--- config.mk ---
export PLATFORM = ihp-sg13g2
export DESIGN_NAME = player_state_uart_tx
export DESIGN_NICKNAME = d
export VERILOG_FILES = /design/src/rtl/uart_pkg.sv /design/src/rtl/player_state_uart_tx.sv
export SDC_FILE = /design/constraint.sdc
export NUM_CORES = 1
export LEC_CHECK = 0
export BUFFER_PORTS_ARGS = -buffer_cell sg13g2_buf_2
export CORE_MARGIN = 20
export CORE_UTILIZATION = 51
export CTS_CLUSTER_SIZE = 7
export DETAILED_ROUTE_END_ITERATION = 16
export PLACE_DENSITY = 0.78
export SKIP_LAST_GASP = 1
export SYNTH_ARGS = -nofsm -noshare
export SYNTH_HDL_FRONTEND = slang
export SYNTH_SLANG_ARGS = --single-unit
--- constraint.sdc ---
create_clock -name clk -period 1.4 [get_ports clk]
set_input_delay 0.28 -clock clk [delete_from_list [all_inputs] [get_ports clk]]
set_output_delay 0.28 -clock clk [all_outputs]
set_load 0.02 [all_outputs]
--- src/rtl/uart_pkg.sv ---
// Shared definitions for the player-sync UART link.
// Both the sender (player_state_uart_tx) and the receiver build packet bytes
// through pkt_byte so that the two ends cannot drift apart on the layout.
package uart_pkg;

  typedef enum logic {TX_IDLE, TX_SEND} ptx_state_t;

  localparam int         PKT_LEN  = 6;
  localparam logic [7:0] PKT_SYNC = 8'hA5;

  // Byte idx of the packet for a given snapshot.
  // Index 5 is the XOR of the four payload bytes.
  // Any index past the end of the packet returns 0.
  function automatic logic [7:0] pkt_byte(input logic [2:0]  idx,
                                          input logic [11:0] x,
                                          input logic [11:0] y,
                                          input logic [1:0]  lvl);
    logic [7:0] b1, b2, b3, b4;
    b1 = x[11:4];
    b2 = {x[3:0], y[11:8]};
    b3 = y[7:0];
    b4 = {6'b0, lvl};
    case (idx)
      3'd0:    pkt_byte = PKT_SYNC;
      3'd1:    pkt_byte = b1;
      3'd2:    pkt_byte = b2;
      3'd3:    pkt_byte = b3;
      3'd4:    pkt_byte = b4;
      3'd5:    pkt_byte = b1 ^ b2 ^ b3 ^ b4;
      default: pkt_byte = 8'h00;
    endcase
  endfunction

endpackage

--- src/rtl/player_state_uart_tx.sv ---
// Sender side of the player-sync link.
// Once every FRAME_DIV frame ticks it snapshots the local player's x/y/level.
// It then streams the result as a 6-byte packet over a valid/ready byte interface:
//   SYNC, x[11:4], {x[3:0],y[11:8]}, y[7:0], {6'b0,level}, XOR checksum.
// Ports:
//   clk, rst          clock, asynchronous active-high reset
//   frame_tick        1-cycle pulse per frame
//   x_value, y_value  12-bit local player position
//   level_home        2-bit local player level
//   tx_data/tx_valid  byte stream to the UART serialiser, held until tx_ready
//   tx_ready          serialiser accepts the byte when tx_valid && tx_ready
//   busy              high while a packet is in flight
//   pkt_sent          1-cycle pulse after the checksum byte is accepted
//   tick_dropped      1-cycle pulse (registered) for a frame_tick seen while busy
module player_state_uart_tx
  import uart_pkg::*;
#(
  parameter int         FRAME_DIV = 1,
  parameter logic [7:0] SYNC_BYTE = 8'hA5
) (
  input  logic        clk,
  input  logic        rst,
  input  logic        frame_tick,
  input  logic [11:0] x_value,
  input  logic [11:0] y_value,
  input  logic [1:0]  level_home,
  output logic [7:0]  tx_data,
  output logic        tx_valid,
  input  logic        tx_ready,
  output logic        busy,
  output logic        pkt_sent,
  output logic        tick_dropped
);

  localparam logic [3:0] DIV_LAST  = 4'(FRAME_DIV - 1);
  localparam logic [2:0] BYTE_LAST = 3'(PKT_LEN - 1);

  ptx_state_t  state;
  logic [3:0]  div_cnt;
  logic [2:0]  byte_idx;
  logic [11:0] snap_x, snap_y;
  logic [1:0]  snap_lvl;
  logic [7:0]  cks_q;
  logic [7:0]  next_byte;

  // Payload bytes come from the frozen snapshot.
  // Input changes during SEND are therefore invisible to the packet.
  // The checksum is taken from the registered copy captured at latch time.
  always_comb begin
    next_byte = pkt_byte(byte_idx + 3'd1, snap_x, snap_y, snap_lvl);
    if (byte_idx == BYTE_LAST - 3'd1) next_byte = cks_q;
  end

  assign busy = (state == TX_SEND);

  always_ff @(posedge clk or posedge rst) begin
    if (rst) begin
      state        <= TX_IDLE;
      div_cnt      <= '0;
      byte_idx     <= '0;
      snap_x       <= '0;
      snap_y       <= '0;
      snap_lvl     <= '0;
      cks_q        <= '0;
      tx_data      <= '0;
      tx_valid     <= 1'b0;
      pkt_sent     <= 1'b0;
      tick_dropped <= 1'b0;
    end else begin
      pkt_sent     <= 1'b0;
      tick_dropped <= 1'b0;
      case (state)
        TX_IDLE: begin
          if (frame_tick) begin
            if (div_cnt == DIV_LAST) begin
              snap_x   <= x_value;
              snap_y   <= y_value;
              snap_lvl <= level_home;
              cks_q    <= pkt_byte(3'd5, x_value, y_value, level_home);
              div_cnt  <= '0;
              byte_idx <= '0;
              tx_data  <= SYNC_BYTE;
              tx_valid <= 1'b1;
              state    <= TX_SEND;
            end else begin
              div_cnt <= div_cnt + 4'd1;
            end
          end
        end
        TX_SEND: begin
          // A tick that arrives while sending is dropped, including one that
          // lands on the same cycle as the checksum handshake.
          tick_dropped <= frame_tick;
          // tx_valid is constantly 1 in SEND, so tx_ready alone is the handshake.
          if (tx_ready) begin
            if (byte_idx == BYTE_LAST) begin
              state    <= TX_IDLE;
              byte_idx <= '0;
              tx_valid <= 1'b0;
              tx_data  <= '0;
              pkt_sent <= 1'b1;
            end else begin
              byte_idx <= byte_idx + 3'd1;
              tx_data  <= next_byte;
            end
          end
        end
        default: state <= TX_IDLE;
      endcase
    end
  end

endmodule

==> results of run 1 <==
## path summary, 6_finish.rpt
| check | from | endpoint | slack (ns) | cells after the start |
|---|---|---|---|---|
| setup / recovery | busy$_DFF_PP0_ | snap_x[2]$_DFFE_PP0P_ | 0.22 | 5 |
| hold / removal | frame_tick | tick_dropped$_DFF_PP0_ | 0.20 | 2 |
| setup reg to reg | busy$_DFF_PP0_ | snap_x[2]$_DFFE_PP0P_ | 0.22 | 5 |
| hold reg to reg | cks_q[2]$_DFFE_PP0P_ | cks_q[2]$_DFFE_PP0P_ | 0.29 | 2 |
| max in group asynchronous | rst | snap_x[5]$_DFFE_PP0P_ | 0.73 | 4 |
| min in group asynchronous | rst | snap_x[2]$_DFFE_PP0P_ | 0.37 | 3 |
## flip-flops by register name, indices dropped and copies added (netlist names), 2 cells and up
| name | cells |
|---|---|
| byte_idx | 3 |
| cks_q | 8 |
| div_cnt | 4 |
| snap_lvl | 2 |
| snap_x | 12 |
| snap_y | 12 |
| tx_data | 8 |
## power groups by stage
stage | Combinational (mW) | Clock, mW | Sequential, mW
floorplan | 1.01 | 0 | 3.19
global placement | 1.35 | 0 | 3.20
detailed placement | 1.38 | 0 | 3.22
CTS | 1.39 | 0.570 | 3.19
global route | 1.51 | 0.619 | 3.24
finish | 1.38 | 0.551 | 3.19
## critical path, delay by kind of cell, from the launching register on
kind          cells  cell delay, ns
flops             1            0.26
mux               1            0.16
buf+inv           2            0.35
simple gates      2            0.30
## metrics by stage
stage | utilization | hold WS, ns | total power [mW] | setup WS, ns | instance area (µm²)
global route | 0.607 | 0.191 | 5.37 | 0.152 | 5210
detailed placement | 0.590 | 0.276 | 4.60 | 0.144 | 5060
finish | 0.607 | 0.204 | 5.11 | 0.225 | 5210
global placement | 0.590 | 0.275 | 4.55 | 0.179 | 5060
CTS | 0.607 | 0.197 | 5.15 | 0.236 | 5210
floorplan | - | 0.262 | 4.20 | 0.433 | 4610
## final cells by class
cell class,instances,area (µm²),area share
flip-flops and latches,53,2600,0.498
multi-input cells,150,1820,0.349
repair buffers,71,602,0.116
clock buffers,9,131,0.0251
inverters,8,45.4,0.00870
clock inverters,3,16.3,0.00313
## cell usage after synthesis, types with 2 or more instances
master	number	area share
or2_1	6	0.012
nor2_1	5	0.0079
buf_1	2	0.0031
mux2_1	32	0.13
buf_2	4	0.0079
nor2b_1	5	0.0098
a22oi_1	9	0.021
xor2_1	6	0.019
nand2_1	12	0.019
dfrbpq_1	53	0.56
nand2b_1	2	0.0039
nand3_1	11	0.022
and3_1	5	0.014
a21o_1	3	0.0083
o21ai_1	21	0.041
buf_8	3	0.015
a21oi_1	4	0.0079
buf_4	2	0.0063
and2_1	4	0.0079
nand3b_1	3	0.0083
xnor2_1	15	0.047
nor2b_2	2	0.0055
inv_1	8	0.0094
a221oi_1	2	0.0063
## cells by family after synthesis
group | count (synthesis)
simple gates | 58
flops | 53
compound gates | 39
mux | 32
xor+xnor | 21
buf+inv | 19
## metal layers
layer | track usage | vias to the layer above
Metal5 | 0 | -
Metal3 | 0.0919 | 27
Metal4 | 0 | 0
Metal2 | 0.153 | 762
Metal1 | - | 952
==> results.toml, run 1 <==
[outcome]
status = "finished clean"

[cells_and_area]
fillers = 430
insertedDiodeCount = 0
syn_to_final_growth_pct = 13.0
drive_gt1_frac = 0.201
final_cell_mix = "dfrbpq_1, buf_2, mux2_1"
nets = 323
layout_commonest_cell = "dfrbpq_1"
instances_no_fill = 294

[timing]
max_freq_mhz = 851
period_share = 0.839
clock_skew_ns = 0.00237
drv_slew = 0
rsz0062_at_grt = "no"
drv_fanout = 0
hold_viol = 0
worst_slew_pin_slew_ns = 0.290
setup_viol = 0
finalCriticalPeriod_ns = 1.18
final.setup.tns_ns = 0
slew_headroom = 0.884

[clocking]
cts_resized = 0
root_buffer = "buf_4"
clock_sinks = 53
cts_buffers = 9
cts_setup_buffers = 0
clk_latency_ns = 0.23
cts_buffer_depth = 2
clk_pin_slew_ns = 0.05
cts_tree = "built"
htreeDepth = 3
cts_hold_buf = 0

[grt]
grt_start_max_net_pins = 9
grtUsageTotal = 0.0593
grt_pass1_wl_um = 11800
antenna_found_initial = 0
grt_overflow = 0
grt_pass1_vias = 1877

[critical_path]
path_common_cell = "buf_1"
worstPathMaxFanout = 8
required_ns = 1.52
cp-start-kind = "flop"
slowest_delay_ns = 0.26
worst_ep_arrival_time_ns = 1.29
crit_path_end_kind = "flop"
path_cells = "nor2b_2 -> nand3_1 -> buf_1 -> buf_1 -> mux2_1"
critical-path-slowest-cell = "dfrbpq_1"
crit_type = "reg -> reg"

[synth]
synth-seq-area-share = 0.563
muxShareOfSynthArea = 0.126
synth_xor_area_frac = 0.0661
ys.warnings.count = 1
synth_nets = 252
synthCells = 222
ys_ff_latch = 53
synth-simple-area-share = 0.118
synthDistinctLibCells = 27
synthesis.area_mm2 = 0.00461
synthFlopType = "dfrbpq_1"
synth_comb_area_leader = "multiplexers"
synth_compound_area_frac = 0.0849
postSynthAreaPerCell_um2 = 20.8

[routing]
vias = 1741
ant_nets = 0
drtIter0Drc = 75
first_pass_iters = 4
route.detailed.drc = 0
top_layer = "Metal4"
wl_um = 7530
metal3_length_um = 3300
wl_per_cell_um = 25.6
avgViaCountPerCell = 5.92
wl_metal4_um = 202
wl_metal2_um = 4020

[floorplanning]
ios = 42
dieWidth_um = 135
num_rows = 24
die_y_um = 135
core_area_mm2 = 0.00858
nWellTaps = 0
dieArea_mm2 = 0.0182
start_util = 0.537

[power_and_ir_drop]
seqPwrFrac = 0.623
combinationalPowerShare = 0.269
internal_power_mw = 3.90
ir_drop_v = 0.0127
clockPowerShare = 0.108
p_leak_nw = 242
swShare = 0.237
power_density_mw_per_mm2 = 981
p_switching_mw = 1.21

[placement]
place_inst = 282
dp_hpwl_um = 5930
port_buffers = 41
place.gp.congestion = 0.489

[hold_path]
hold_path.class = "in -> reg"

[job]
cap_violations = 0
Power figures use the tool's default switching activity.
==> run 2: changes to the inputs <==
Settings changed: CORE_UTILIZATION 51 to 56, PLACE_DENSITY 0.78 to 0.81.
Clock period 1.4 ns to 1.1 ns, I/O delays scaled along.
==> run 2 against run 1 <==
- clock-buffer cell count unchanged
- register-to-register slack got worse by 0.14 ns
- clock power up 28%
- critical endpoint is now snap_x[6]$_DFFE_PP0P_
- largest cell class unchanged
==> results.toml, run 2 (synthesis results as in run 1) <==
[timing]
period_share = 0.920
setup_viol = 0
worst_slew_pin_slew_ns = 0.216
drv_fanout = 0
finalCriticalPeriod_ns = 1.01
clock_skew_ns = 0.00484
rsz0062_at_grt = "no"
max_freq_mhz = 988
slew_headroom = 0.914
hold_viol = 0
whs_ns = 0.158
drv_slew = 0
final.setup.tns_ns = 0

[power_and_ir_drop]
p_leak_nw = 192
ir_drop_v = 0.0113
finalPower_mw = 6.57
power_density_mw_per_mm2 = 1250

[grt]
grt_overflow = 0
grt_pass1_vias = 1904
antenna_found_initial = 0
grt_pass1_wl_um = 12100
grt_start_max_net_pins = 9
grtUsageTotal = 0.0636

[clocking]
clk_latency_ns = 0.23
htreeDepth = 3
clk_pin_slew_ns = 0.05
cts_tree = "built"
clock_sinks = 53
cts_resized = 0
cts_buffer_depth = 2
cts_hold_buf = 0
cts_buffers = 9
cts_setup_buffers = 0
root_buffer = "buf_4"

[critical_path]
reg2reg_from = "div_cnt[2]$_DFFE_PP0P_"
path_cells = "nor3_2 -> nand3_1 -> buf_4 -> buf_2 -> mux2_1"
rr_worst_depth = 5
cp_num_buf_inv = 2
r2r_end = "snap_x[6]$_DFFE_PP0P_"
worstPathMaxFanout = 8
crit_path_end_kind = "flop"
cp-start-kind = "flop"
regToRegSetupSlack_ns = 0.09
required_ns = 1.21
crit_type = "reg -> reg"
worst_ep_arrival_time_ns = 1.13
slowest_delay_ns = 0.21
critical-path-slowest-cell = "dfrbpq_1"
startpoint = "div_cnt[2]$_DFFE_PP0P_"
crit_path_end = "snap_x[6]$_DFFE_PP0P_"
path_delay_family = "simple AND/OR/NAND/NOR gates"
cp.depth = 5

[cells_and_area]
utilization = 0.672
nets = 325
layout_commonest_cell = "dfrbpq_1"
final_cell_mix = "dfrbpq_1, buf_2, mux2_1"
drive_gt1_frac = 0.220
insertedDiodeCount = 0
instances_no_fill = 296
syn_to_final_growth_pct = 14.3
biggestRegsByFlops = "snap_x: 12 flops, snap_y: 12 flops"

[floorplanning]
core_area_mm2 = 0.00785
num_rows = 23
dieWidth_um = 131
start_util = 0.588
ios = 42
dieArea_mm2 = 0.0171
nWellTaps = 0
die_y_um = 131

[routing]
drtIter0Drc = 88
first_pass_iters = 4
route.detailed.drc = 0
avgViaCountPerCell = 5.98
vias = 1770
wl_um = 7570
wl_per_cell_um = 25.6
ant_nets = 0

[outcome]
status = "finished clean"

[placement]
dp_hpwl_um = 6060
place_inst = 284
port_buffers = 41
place.gp.congestion = 0.516

[job]
cap_violations = 0

[hold_path]
hold_path.class = "in -> reg"
[run 2: report_power, final]
group / switching (mW) / internal [mW] / total [mW]
sequential: 0.336 / 3.73 / 4.07
clock: 0.395 / 0.310 / 0.705
combinational: 0.826 / 0.973 / 1.80
[run 2: how the worst min path moves through the flow]
| stage | slack [ns] | end | cells after the start | from |
|---|---|---|---|---|
| 2_1_floorplan | 0.26 | cks_q[2]$_DFFE_PP0P_ | 2 | cks_q[2]$_DFFE_PP0P_ |
| 3_3_place_gp | 0.27 | cks_q[2]$_DFFE_PP0P_ | 2 | cks_q[2]$_DFFE_PP0P_ |
| 3_5_place_dp | 0.28 | cks_q[2]$_DFFE_PP0P_ | 2 | cks_q[2]$_DFFE_PP0P_ |
| 4_1_cts | 0.15 | tick_dropped$_DFF_PP0_ | 2 | frame_tick |
| 5_1_grt | 0.13 | tick_dropped$_DFF_PP0_ | 2 | frame_tick |
| 6_report | 0.16 | tick_dropped$_DFF_PP0_ | 2 | frame_tick |
[run 2: area by class of cell]
type	instances	area [µm²]
Sequential cell	53	2600
Fill cell	385	2570
Multi-Input combinational cell	150	1820
Timing Repair Buffer	73	662
Clock buffer	9	131
Inverter	8	45.4
Clock inverter	3	16.3
[run 2: metrics by stage]
stage,setup slack (ns),cell area [µm²]
final,0.0881,5270
after global placement,0.0669,5120
after floorplan,0.144,4610
after global routing,0.0108,5270
after CTS,0.0842,5270
after detailed placement,0.0418,5120
[run 2: layer usage]
layer,vias to the layer above,global-route usage,wire length (µm)
Metal1,962,-,-
Metal2,783,0.159,4020
Metal3,25,0.102,3420
Metal4,0,0,135
Metal5,-,0,0
